**config.mk**
```make
export PLATFORM = asap7
export DESIGN_NAME = secded_pipe_decoder
export DESIGN_NICKNAME = d
export VERILOG_FILES = /design/src/rtl/secded_pkg.sv /design/src/rtl/secded_syndrome.sv /design/src/rtl/secded_pipe_decoder.sv
export SDC_FILE = /design/constraint.sdc
export NUM_CORES = 1
export LEC_CHECK = 0
export ABC_AREA = 1
export ABC_CLOCK_PERIOD_IN_PS = 235
export BUFFER_PORTS_ARGS = -buffer_cell BUFx4_ASAP7_75t_R
export CELL_PAD_IN_SITES_DETAIL_PLACEMENT = 1
export CELL_PAD_IN_SITES_GLOBAL_PLACEMENT = 1
export CORE_UTILIZATION = 46
export CORNER = BC
export CTS_CLUSTER_DIAMETER = 40
export DETAILED_ROUTE_END_ITERATION = 8
export PLACE_DENSITY_LB_ADDON = 0.1
export SYNTH_ARGS = -nofsm -noshare
export SYNTH_HDL_FRONTEND = slang
export SYNTH_SLANG_ARGS = --single-unit
```
**constraint.sdc**
```tcl
# times in ps, capacitances in fF
create_clock -name clk -period 235 [get_ports clk]
set_input_delay 47 -clock clk [delete_from_list [all_inputs] [get_ports clk]]
set_output_delay 47 -clock clk [all_outputs]
set_load 0.5 [all_outputs]
```
**src/rtl/secded_pkg.sv**
```systemverilog
// Shared helpers for the SEC-DED decoder: check-bit count, codeword layout,
// classification enum and a reference encoder for the write side.
package secded_pkg;

   localparam int MAX_DW = 64;
   localparam int MAX_CW = 128;

   typedef enum logic [1:0] {
      CLEAN = 2'd0,
      SEC   = 2'd1,
      DED   = 2'd2
   } cls_e;

   // Smallest P with 2^P >= data_w + P + 1.
   function automatic int calc_p(input int data_w);
      int p;
      p = 1;
      for (int k = 20; k >= 1; k--)
         if ((1 << k) >= data_w + k + 1) p = k;
      return p;
   endfunction

   function automatic bit is_pow2(input int pos);
      return (pos != 0) && ((pos & (pos - 1)) == 0);
   endfunction

   // Hamming position of data bit i: the i-th non-power-of-two position >= 3.
   function automatic int data_pos(input int i);
      int n, r;
      n = 0;
      r = 0;
      for (int pos = 3; pos < MAX_CW; pos++)
         if (!is_pow2(pos)) begin
            if (n == i) r = pos;
            n++;
         end
      return r;
   endfunction

   // Positions 1..n that have bit k of their index set (coverage of check bit k).
   function automatic logic [MAX_CW-1:0] cover_mask(input int k, input int n);
      logic [MAX_CW-1:0] m;
      m = '0;
      for (int i = 1; i < MAX_CW; i++)
         if (i <= n && ((i >> k) & 1) == 1) m[i] = 1'b1;
      return m;
   endfunction

   // Extended-Hamming encoder: data into non-pow2 slots, check bits at 2^k,
   // overall parity in bit 0.
   function automatic logic [MAX_CW-1:0] encode(input logic [MAX_DW-1:0] data,
                                                input int               data_w);
      logic [MAX_CW-1:0] cw;
      int n, s;
      cw = '0;
      s  = 0;
      n  = data_w + calc_p(data_w);
      for (int i = 0; i < MAX_DW; i++)
         if (i < data_w && data[i]) begin
            cw[data_pos(i)] = 1'b1;
            s = s ^ data_pos(i);
         end
      for (int k = 0; k < 8; k++)
         if ((1 << k) <= n) cw[1 << k] = s[k];
      cw[0] = ^cw;
      return cw;
   endfunction

endpackage

```
**src/rtl/secded_syndrome.sv**
```systemverilog
// Combinational Hamming syndrome and overall parity of a codeword.
module secded_syndrome
   import secded_pkg::*;
#(
   parameter int N = 12,
   parameter int P = 4
) (
   input  logic [N:0]   cw,
   output logic [P-1:0] syn,
   output logic         par
);

   // Syndrome bit k is the parity over every position whose index has bit k set.
   for (genvar k = 0; k < P; k++) begin : g_syn
      localparam logic [MAX_CW-1:0] MASK = cover_mask(k, N);
      assign syn[k] = ^(cw & MASK[N:0]);
   end

   assign par = ^cw;

endmodule

```
**src/rtl/secded_pipe_decoder.sv**
```systemverilog
// Two-stage SEC-DED decoder with valid/ready flow control and saturating
// single/double error counters.
module secded_pipe_decoder
   import secded_pkg::*;
#(
   parameter  int DATA_W = 8,
   parameter  int CNT_W  = 16,
   localparam int P      = calc_p(DATA_W),
   localparam int CW_W   = DATA_W + P + 1
) (
   input  logic              clk,
   input  logic              rst_n,
   input  logic              in_valid,
   output logic              in_ready,
   input  logic [CW_W-1:0]   in_cw,
   input  logic              in_corr_en,
   output logic              out_valid,
   input  logic              out_ready,
   output logic [DATA_W-1:0] out_data,
   output logic              out_sec,
   output logic              out_ded,
   output logic [P-1:0]      out_syndrome,
   input  logic              clr_cnt,
   output logic [CNT_W-1:0]  sec_count,
   output logic [CNT_W-1:0]  ded_count
);

   localparam int N = CW_W - 1;

   logic [2:1]        vld_pipe_q, vld_pipe_d;
   logic [CW_W-1:0]   cw1_q, cw1_d;
   logic              corr1_q, corr1_d;
   logic [P-1:0]      syn1_q, syn1_d;
   logic              par1_q, par1_d;
   logic [DATA_W-1:0] data2_q, data2_d;
   logic              sec2_q, sec2_d;
   logic              ded2_q, ded2_d;
   logic [P-1:0]      syn2_q, syn2_d;
   logic [CNT_W-1:0]  sec_cnt_q, sec_cnt_d;
   logic [CNT_W-1:0]  ded_cnt_q, ded_cnt_d;

   logic              adv1, adv2;
   logic [P-1:0]      syn_in;
   logic              par_in;
   cls_e              cls;
   logic [CW_W-1:0]   cw_fix;
   logic [DATA_W-1:0] data_fix;
   logic              out_hs;

   // A stage advances when it is empty or its successor advances; no bubbles.
   assign adv2     = !vld_pipe_q[2] || out_ready;
   assign adv1     = !vld_pipe_q[1] || adv2;
   assign in_ready = adv1;
   assign out_hs   = vld_pipe_q[2] && out_ready;

   secded_syndrome #(.N(N), .P(P)) u_syn (
      .cw  (in_cw),
      .syn (syn_in),
      .par (par_in)
   );

   // Classify the stage-1 word from its latched syndrome and parity.
   always_comb begin
      cls = CLEAN;
      if (par1_q)
         cls = (32'(syn1_q) <= N) ? SEC : DED;
      else if (syn1_q != '0)
         cls = DED;
   end

   // Flip the erroneous position on a correctable error; syndrome 0 hits cw[0] only.
   always_comb begin
      cw_fix = cw1_q;
      if (cls == SEC && corr1_q)
         cw_fix = cw1_q ^ (CW_W'(1) << syn1_q);
   end

   for (genvar i = 0; i < DATA_W; i++) begin : g_ext
      assign data_fix[i] = cw_fix[data_pos(i)];
   end

   // Pipeline next state: load each stage only when it advances.
   always_comb begin
      vld_pipe_d = vld_pipe_q;
      cw1_d      = cw1_q;
      corr1_d    = corr1_q;
      syn1_d     = syn1_q;
      par1_d     = par1_q;
      data2_d    = data2_q;
      sec2_d     = sec2_q;
      ded2_d     = ded2_q;
      syn2_d     = syn2_q;
      if (adv1) begin
         vld_pipe_d[1] = in_valid;
         if (in_valid) begin
            cw1_d   = in_cw;
            corr1_d = in_corr_en;
            syn1_d  = syn_in;
            par1_d  = par_in;
         end
      end
      if (adv2) begin
         vld_pipe_d[2] = vld_pipe_q[1];
         if (vld_pipe_q[1]) begin
            data2_d = data_fix;
            sec2_d  = (cls == SEC);
            ded2_d  = (cls == DED);
            syn2_d  = syn1_q;
         end
      end
   end

   // Error counters: count delivered words, saturate, clear wins over increment.
   always_comb begin
      sec_cnt_d = sec_cnt_q;
      ded_cnt_d = ded_cnt_q;
      if (clr_cnt) begin
         sec_cnt_d = '0;
         ded_cnt_d = '0;
      end else begin
         if (out_hs && sec2_q && sec_cnt_q != '1) sec_cnt_d = sec_cnt_q + CNT_W'(1);
         if (out_hs && ded2_q && ded_cnt_q != '1) ded_cnt_d = ded_cnt_q + CNT_W'(1);
      end
   end

   // State registers; reset drops any in-flight words.
   always_ff @(posedge clk or negedge rst_n) begin
      if (!rst_n) begin
         vld_pipe_q <= '0;
         cw1_q      <= '0;
         corr1_q    <= 1'b0;
         syn1_q     <= '0;
         par1_q     <= 1'b0;
         data2_q    <= '0;
         sec2_q     <= 1'b0;
         ded2_q     <= 1'b0;
         syn2_q     <= '0;
         sec_cnt_q  <= '0;
         ded_cnt_q  <= '0;
      end else begin
         vld_pipe_q <= vld_pipe_d;
         cw1_q      <= cw1_d;
         corr1_q    <= corr1_d;
         syn1_q     <= syn1_d;
         par1_q     <= par1_d;
         data2_q    <= data2_d;
         sec2_q     <= sec2_d;
         ded2_q     <= ded2_d;
         syn2_q     <= syn2_d;
         sec_cnt_q  <= sec_cnt_d;
         ded_cnt_q  <= ded_cnt_d;
      end
   end

   assign out_valid    = vld_pipe_q[2];
   assign out_data     = data2_q;
   assign out_sec      = sec2_q;
   assign out_ded      = ded2_q;
   assign out_syndrome = syn2_q;
   assign sec_count    = sec_cnt_q;
   assign ded_count    = ded_cnt_q;

endmodule

```
==> results.md, run 1 <==
- Run status: completed
- Fin cells: ~650
- Total clock sinks: 62
- Worst-Skew Late Latency: approximately 46 ps
- Final core utilization: 0.5966
- Skew final: between 2 and 3 ps
- Die width: ~13 µm
- Wire per inst: ~1.7 µm
- Die Area: about 170 µm²
- Count leader, synth: INVx1
- Vias in the first global route: between 4000 and 5000
- Reg-to-Reg Start: sec_count[1]
- Final instance area: around 71 µm²
- CTS Buf Count: 9
- Area delta synth->final: 25.18%
- Hold Path Origin: out_ready
- Critical Path AT: approximately 240 ps
- Crit Path Max Fanout: 10
- Routed wl M4: about 57 µm
- Yosys cell types: 25
- Final Cycle Share: 0.8973
- Largest net degree at the start of global routing: between 60 and 70
- Fin crit period: 210.9 ps
- Sequence of cells on the critical path: NOR2x2 > NAND2x2 > NOR2x2 > NAND2x2 > OAI21x1 > NAND2x2 > AOI21x1 > NOR2x2
- Post-CTS Resized: 0
- Setup Buffers After CTS: 0
- Hold Vio Cnt, Final: 0
- Placement Cell Area: slightly below 70 µm²
- Clock root cell: BUFx4
- Post-route ant nets: 0
- RSZ-0062 raised after global routing: false
- Power per cell area: 17100 nW/µm²
- Mapped Area: 56.98 µm²
- Register area share after synthesis: 0.4125
- Max-slew violation count: 0
- Wl on M2: between 400 and 500 µm
- Worst slew pin tran: 127.6 ps
- Crit. End Element: register
- Via count: about 3900
- Initial Util: 0.4766
- Final Setup Violations: 0
- Setup TNS: 0 ps
- Syn avg cell area: 0.1353 µm²
- Post-layout net count: about 580
- Port Buffers: 66
- Hold Buf Count CTS: 0
- Static leakage: between 30 and 40 nW
- Gr ovfl total: 0
- Routed vias/inst: 6.070
- Final Wtd Congestion: 0.5218
- Synth area leader: DFFASRHQNx1
- Die height: between 10 and 15 µm
- Global Route Usage Sum: 0.08245
- Pwr Total: approximately 1.2 mW
- First-pass GRT wire length: 1.893 mm
- Bufs on Longest Clock Path: 2
- H-tree depth: 3
- Asr flop ratio synth: 1.000
- Synth area leaders: DFFASRHQNx1 41%, NOR2x1 10%, XOR2x2 8.2%
- Synth top area share: 0.4125
- Largest stage delay, worst path: roughly 60 ps
- Layout fillers: between 900 and 1000
- DP HPWL: 877.3 µm
- Post-detailed-route DRC marker count: 0
- Critical Path Source: sec_count[1]
- CP Class: reg -> reg
- Worst slew margin: 0.6012
- Core area: between 100 and 150 µm²
- Fmax: roughly 4.7 GHz
- Register bit count reported by yosys: 62
- Primary FF master, synth: DFFASRHQNx1
- Top Ports: 67
- WP data required: 267 ps
- Drt pass-1 iters: 2
- Share of layout cells above drive strength 1: 0.2787
- M3 Wirelength: 594 µm
- Site Rows: 40
- WL final: about 1.1 mm
- Yosys warning total: 1
- Post-synth top cells: 66 x INVx1, 65 x NOR2x1, 62 x DFFASRHQNx1, 44 x AO21x1, 32 x NAND2x1
- CP max-delay cell: DFFASRHQNx1
- Critical Path Source Type: register
- Post-Syn Instances: 421
- Clk pin slew, worst setup/hold paths: 15 ps
- Max-cap violation count: 0
- Worst VDD drop: 8.333 mV
- CTS tree: built
- Hold Path Class: in -> reg
- Diodes inserted: 0
- Initial DRC count: 91
- Post-placement cell count: between 600 and 700
==> state kept, by name (all words and copies together), names as in the netlist <==
register	cells
vld_pipe_q	2
syn1_q	4
sec_count	16
out_ded	1
cw1_q	8
par1_q	1
ded_count	16
corr1_q	1
out_data	8
out_sec	1
out_syndrome	4
==> critical path: cells and delay by family, from the launching register on <==
family | cells | cell delay [ps]
compound gates | 2 | 31
flops | 1 | 58
simple gates | 6 | 104
==> placed cells by master, fill, tap and decap left out, drive strengths merged, types with 4 or more instances in the layout <==
master / instances
DFFASRHQN: 62
AND2: 17
NAND3: 6
XNOR2: 4
AOI21: 16
TIEHI: 62
AND3: 20
INV: 67
AO21: 44
NOR2: 70
XOR2: 29
BUF: 93
OA21: 4
NAND2: 35
AOI211: 4
OAI21: 27
==> metrics by stage <==
stage | hold WS [ps] | setup slack (ps)
5_1_grt | 11.04 | 13.67
2_1_floorplan | 30.10 | 6.941
6_report | 13.19 | 24.13
4_1_cts | 12.17 | 23.91
3_5_place_dp | 39.64 | 26.22
3_3_place_gp | 39.37 | 30.10
==> kinds of logic (layout without fill, tap and decap cells) <==
| kind of cell | Yosys count | in the layout | share of synthesized area |
|---|---|---|---|
| AND/OR/NAND/NOR | 154 | 154 | 0.2541 |
| XOR/XNOR | 33 | 33 | 0.09289 |
| buffers and inverters | 75 | 160 | 0.06244 |
| flip-flops | 62 | 62 | 0.4125 |
| other | 1 | 62 | 0.0007677 |
| AO/OA/AOI/OAI | 96 | 96 | 0.1773 |
==> routing by layer <==
| metal | track usage | share of wire |
|---|---|---|
| M5 | 0.03122 | 0.037 |
| M3 | 0.1780 | 0.53 |
| M4 | 0.01785 | 0.051 |
| M2 | 0.1732 | 0.38 |
| M6 | 0 | 0 |
| M7 | 0 | 0 |
==> power breakdown <==
part	switching, mW	leakage, nW	total (mW)	internal [mW]
Sequential	0.0590	6.66	0.417	0.358
Combinational	0.210	28.0	0.433	0.223
Clock	0.148	1.77	0.370	0.222
Total	0.416	36.4	1.22	0.803
==> final cells by class <==
cell class / count / area, µm² / share of cell area
repair buffers: 78 / 7.902 / 0.1108
clock buffers: 15 / 2.041 / 0.02862
clock inverters: 1 / 0.07290 / 0.001022
multi-input cells: 283 / 29.87 / 0.4188
tie cells: 62 / 2.712 / 0.03802
flip-flops and latches: 62 / 23.50 / 0.3295
well taps: 80 / 2.333 / 0.03271
inverters: 66 / 2.887 / 0.04047
==> final timing paths <==
path	cells past startpoint	slack [ps]	endpoint
min	2	13	vld_pipe_q[2]
min reg2reg	1	40	out_sec
max reg2reg	8	24	sec_count[5]
max	8	24	sec_count[5]
min in group asynchronous	1	15	cw1_q[5]
max in group asynchronous	1	186	sec_count[6]
No activity file was read; power rests on OpenSTA's default activity.
==> run 2, diff against run 1 <==
- BUFFER_PORTS_ARGS: -buffer_cell BUFx4_ASAP7_75t_R -> unset
- CORE_UTILIZATION: 46 -> 50
- DONT_BUFFER_PORTS: unset -> 1
==> run 2 against run 1 <==
  * Non-clock buffer count down 54
  * Sequential power about the same
  * Register-to-register slack worse by 12 ps
  * Critical path type unchanged
==> results.md, run 2 (synthesis gave the netlist of run 1 again) <==
- CTS Buf Count: 9
- Critical Path AT: between 200 and 300 ps
- WP data required: 266 ps
- Die height: 12.68 µm
- Commonest non-fill, non-tap cell in the layout: INVx1
- Reg-to-Reg Start: sec_count[1]
- Critical Path Source: sec_count[1]
- Drt pass-1 iters: 3
- Initial DRC count: around 110
- Die Area: 160.7 µm²
- Skew final: 3.107 ps
- Final Wtd Congestion: ~0.53
- Final Setup Violations: 0
- Fmax: approximately 4.5 GHz
- Area delta synth->final: 14.48%
- Most frequent cells in the layout: 66 x INVx1, 65 x NOR2x1, 62 x DFFASRHQNx1, 62 x TIEHIx1, 44 x AO21x1
- FF-to-FF setup slack: 12 ps
- Wire per inst: approximately 1.9 µm
- Hold Vio Cnt, Final: 0
- Routed vias/inst: between 6 and 7
- Worst VDD drop: between 5 and 6 mV
- Port Buffers: 0
- Worst hold margin: about 5.3 ps
- Crit Path Max Fanout: 10
- Setup TNS: 0 ps
- Initial Util: 0.5087
- Worst slew pin tran: 226.0 ps
- Place WS: 16.99 ps
- Hold Path Class: in -> reg
- Largest net degree at the start of global routing: 63
- Clock root cell: BUFx4
- Total clock sinks: 62
- First-pass GRT wire length: ~1.8 mm
- Crit. End Element: register
- Setup Buffers After CTS: 0
- Reg2Reg Depth: 8
- Diodes inserted: 0
- Layout fillers: about 830
- Final Cycle Share: 0.9486
- CP Class: reg -> reg
- DP HPWL: roughly 830 µm
- Core area: roughly 110 µm²
- Post-route ant nets: 0
- H-tree depth: 3
- Critical Path Sink: sec_count[5]
- Die width: 12.68 µm
- Max-slew violation count: 0
- Vias in the first global route: ~3700
- Post-layout net count: roughly 530
- Clk pin slew, worst setup/hold paths: 16 ps
- Post-detailed-route DRC marker count: 0
- WL final: 1.129 mm
- RSZ-0062 raised after global routing: false
- Power per cell area: approximately 17000 nW/µm²
- Fin cells: approximately 600
- Worst slew margin: 0.2938
- Worst r2r dst: sec_count[5]
- Share of layout cells above drive strength 1: 0.2027
- Site Rows: 39
- Pwr Total: between 1 and 1.5 mW
- Post-placement cell count: 562
- Final worst setup slack: around 12 ps
- Top Ports: 67
- Static leakage: between 30 and 40 nW
- Critical Path Source Type: register
- Gr ovfl total: 0
- Fin crit period: around 220 ps
- CTS tree: built
- Max-cap violation count: 0
- Bufs on Longest Clock Path: 2
- Worst-Skew Late Latency: about 46 ps
- Via count: about 3700
- Run status: completed
- Global Route Usage Sum: 0.08722
==> run 2: layer usage <==
metal | vias to the layer above | wire, µm | global-route usage
M3 | 157 | 589 | 0.1872
M7 | - | 0 | 0
M2 | 2066 | 411 | 0.1827
M5 | 0 | 41 | 0.02712
M4 | 47 | 87 | 0.02847
M1 | 1440 | - | -
M6 | 0 | 0 | 0
==> run 2: power by group <==
group	internal (mW)	switching [mW]	total [mW]
Combinational	0.162	0.195	0.357
Clock	0.213	0.147	0.359
Sequential	0.358	0.0588	0.417
==> run 2: final cells by class <==
class	count	area (µm²)	area share
clock buffer	15	1.983	0.03040
clock inverter	1	0.08748	0.001341
inverter	66	2.887	0.04426
multi-input combinational	283	29.87	0.4580
sequential	62	23.50	0.3603
tap	78	2.274	0.03487
tie	62	2.712	0.04157
timing repair buffer	24	1.910	0.02928
==> run 2: timing repair <==
item / in CTS / in global routing
hold buffers: 9 / 4
endpoints found under the setup margin: 0 / 0
hold endpoints to repair: 72 / 4
resized for setup: 0 / 0
==> run 2: per-stage QoR <==
step,utilization,area (µm²)
after floorplan,-,59.65
after global placement,0.5554,62.21
after detailed placement,0.5554,62.21
after CTS,0.5797,64.94
after global routing,0.5823,65.23
final,0.5823,65.23
==> run 2: worst min path at each step <==
stage	startpoint	end	slack, ps	depth (start not counted)
5_1_grt	clr_cnt	ded_count[4]	2	2
3_5_place_dp	rst_n	sec_count[4]	31	0
2_1_floorplan	rst_n	corr1_q	30	0
3_3_place_gp	rst_n	sec_count[4]	31	0
6_report	clr_cnt	ded_count[4]	5	2
4_1_cts	in_cw[9]	cw1_q[9]	0.1	1
==> run 2: worst max-delay path, cell delays in order, from the launching register on <==
cell	delay, ps
DFFASRHQNx1	58
NOR2x2	20
NAND2x2	20
NOR2x2	22
NAND2x2	18
OAI21x1	15
NAND2x2	26
AOI21x1	15
NOR2x2	8
==> run 3, diff against run 2 <==
- PLACE_DENSITY_LB_ADDON: 0.1 -> 0.08
- SKIP_LAST_GASP: unset -> 1
==> run 3 against run 2 <==
  * Non-clock buffer count is the same
  * Combinational power is essentially flat
  * Count of clock-buffer cells in the layout shrank 1
  * Cell area grew 0.16%
  * Via count grew 0.73%
  * Maximum frequency grew 0.47%
  * Total power grew 0.39%
  * Core utilization grew 0.091 points
  * Critical path type unchanged
==> results.md, run 3 (synthesis gave the netlist of run 1 again) <==
- Run status: completed
- Clk pin slew, worst setup/hold paths: ~15 ps
- Clock root cell: BUFx4
- DP HPWL: between 800 and 900 µm
- Crit. End Element: register
- Crit Path Max Fanout: 8
- Site Rows: 39
- Vias in the first global route: roughly 3800
- Post-layout net count: 527
- Total clock sinks: between 60 and 70
- Hold Vio Cnt, Final: 0
- Fin crit period: about 220 ps
- Worst VDD drop: between 6 and 7 mV
- Port Buffers: 0
- Final core utilization: 0.5832
- Largest net degree at the start of global routing: 63
- Final Wtd Congestion: 0.5245
- Area delta synth->final: 14.66%
- CTS Buf Count: 9
- Max-slew violation count: 0
- Die Area: around 160 µm²
- Via count: 3737
- Initial DRC count: between 80 and 90
- Max-cap violation count: 0
- Routed vias/inst: roughly 6.3
- Wire per inst: roughly 1.9 µm
- Critical Path Source Type: register
- Place WS: 17.08 ps
- Top Layer Used: M5
- First-pass GRT wire length: approximately 1.9 mm
- H-tree depth: 3
- Post-detailed-route DRC marker count: 0
- M3 Wirelength: roughly 580 µm
- Worst slew pin tran: 225.0 ps
- Critical Path AT: 253 ps
- Commonest non-fill, non-tap cell in the layout: INVx1
- Top Ports: 67
- Skew final: roughly 2.8 ps
- Setup TNS: 0 ps
- Routed wl M4: 83 µm
- Worst-Skew Late Latency: around 46 ps
- Die height: approximately 13 µm
- Fmax: 4.507 GHz
- CP Class: reg -> reg
- RSZ-0062 raised after global routing: false
- Hold Path Class: in -> reg
- CTS tree: built
- Drt pass-1 iters: 3
- Worst slew margin: 0.2969
- WL final: approximately 1.1 mm
- Post-route ant nets: 0
- WP data required: approximately 270 ps
- Final Setup Violations: 0
- Gr ovfl total: 0
- Power per cell area: around 17000 nW/µm²
- Global Route Usage Sum: 0.08882
- Initial Util: 0.5087
- Diodes inserted: 0
- Bufs on Longest Clock Path: 2
- Final worst setup slack: ~13 ps
- Static leakage: 30.91 nW
- Wl on M2: between 400 and 500 µm
- Most frequent cells in the layout: 66 x INVx1, 65 x NOR2x1, 62 x DFFASRHQNx1, 62 x TIEHIx1, 44 x AO21x1
- Share of layout cells above drive strength 1: 0.2012
- Post-CTS Resized: 0
- Core area: approximately 110 µm²
- Final Cycle Share: 0.9442
- Die width: ~13 µm
==> run 3: critical path, cell delays in order, from the launching register on <==
cell	delay, ps
DFFASRHQNx1	58
NOR2x2	20
NAND2x2	20
NOR2x2	23
NAND2x2	19
OAI21x1	14
BUFx3	23
AO21x1	20
AOI21x1	9
==> run 3: worst paths after layout <==
check	startpoint	endpoint	slack, ps	depth (start not counted)
max in group asynchronous	rst_n	cw1_q[3]	149	1
worst max-delay path	sec_count[1]	sec_count[9]	13	8
worst min register to register	vld_pipe_q[1]	vld_pipe_q[2]	40	1
min in group asynchronous	rst_n	sec_count[4]	34	1
worst max register to register	sec_count[1]	sec_count[9]	13	8
worst min-delay path	in_valid	par1_q	6	2
==> run 3: area by class of cell <==
| class | instances | area, µm² |
|---|---|---|
| fill | 845 | 46.69 |
| clock buffer | 14 | 1.968 |
| multi-input combinational | 283 | 29.87 |
| tie | 62 | 2.712 |
| sequential | 62 | 23.50 |
| tap | 78 | 2.274 |
| timing repair buffer | 24 | 2.027 |
| clock inverter | 1 | 0.08748 |
| inverter | 66 | 2.887 |
==> run 3: layer usage <==
| layer | vias up | GRT usage |
|---|---|---|
| M7 | - | 0 |
| M6 | 0 | 0 |
| M5 | 0 | 0.02966 |
| M4 | 46 | 0.03018 |
| M3 | 169 | 0.1898 |
| M2 | 2083 | 0.1841 |
| M1 | 1439 | - |
==> run 3: through the flow <==
stage | power, mW | instances | instance area [µm²] | hold slack, ps
floorplan | 0.7231 | 482 | 59.65 | 30.10
global placement | 0.7660 | 562 | 62.33 | 31.48
detailed placement | 0.7710 | 562 | 62.33 | 31.55
CTS | 1.145 | 585 | 64.97 | 0.1255
global route | 1.181 | 590 | 65.33 | 2.815
finish | 1.138 | 590 | 65.33 | 6.326
==> run 3: timing repair <==
item                                   in CTS  in global routing
setup buffers                               0                  0
hold buffers                                8                  5
endpoints found under the hold margin      71                  5
==> run 3: power breakdown <==
| part | switching (mW) | internal [mW] |
|---|---|---|
| Combinational | 0.194 | 0.163 |
| Sequential | 0.0589 | 0.358 |
| Clock | 0.147 | 0.217 |
| Total | 0.400 | 0.738 |
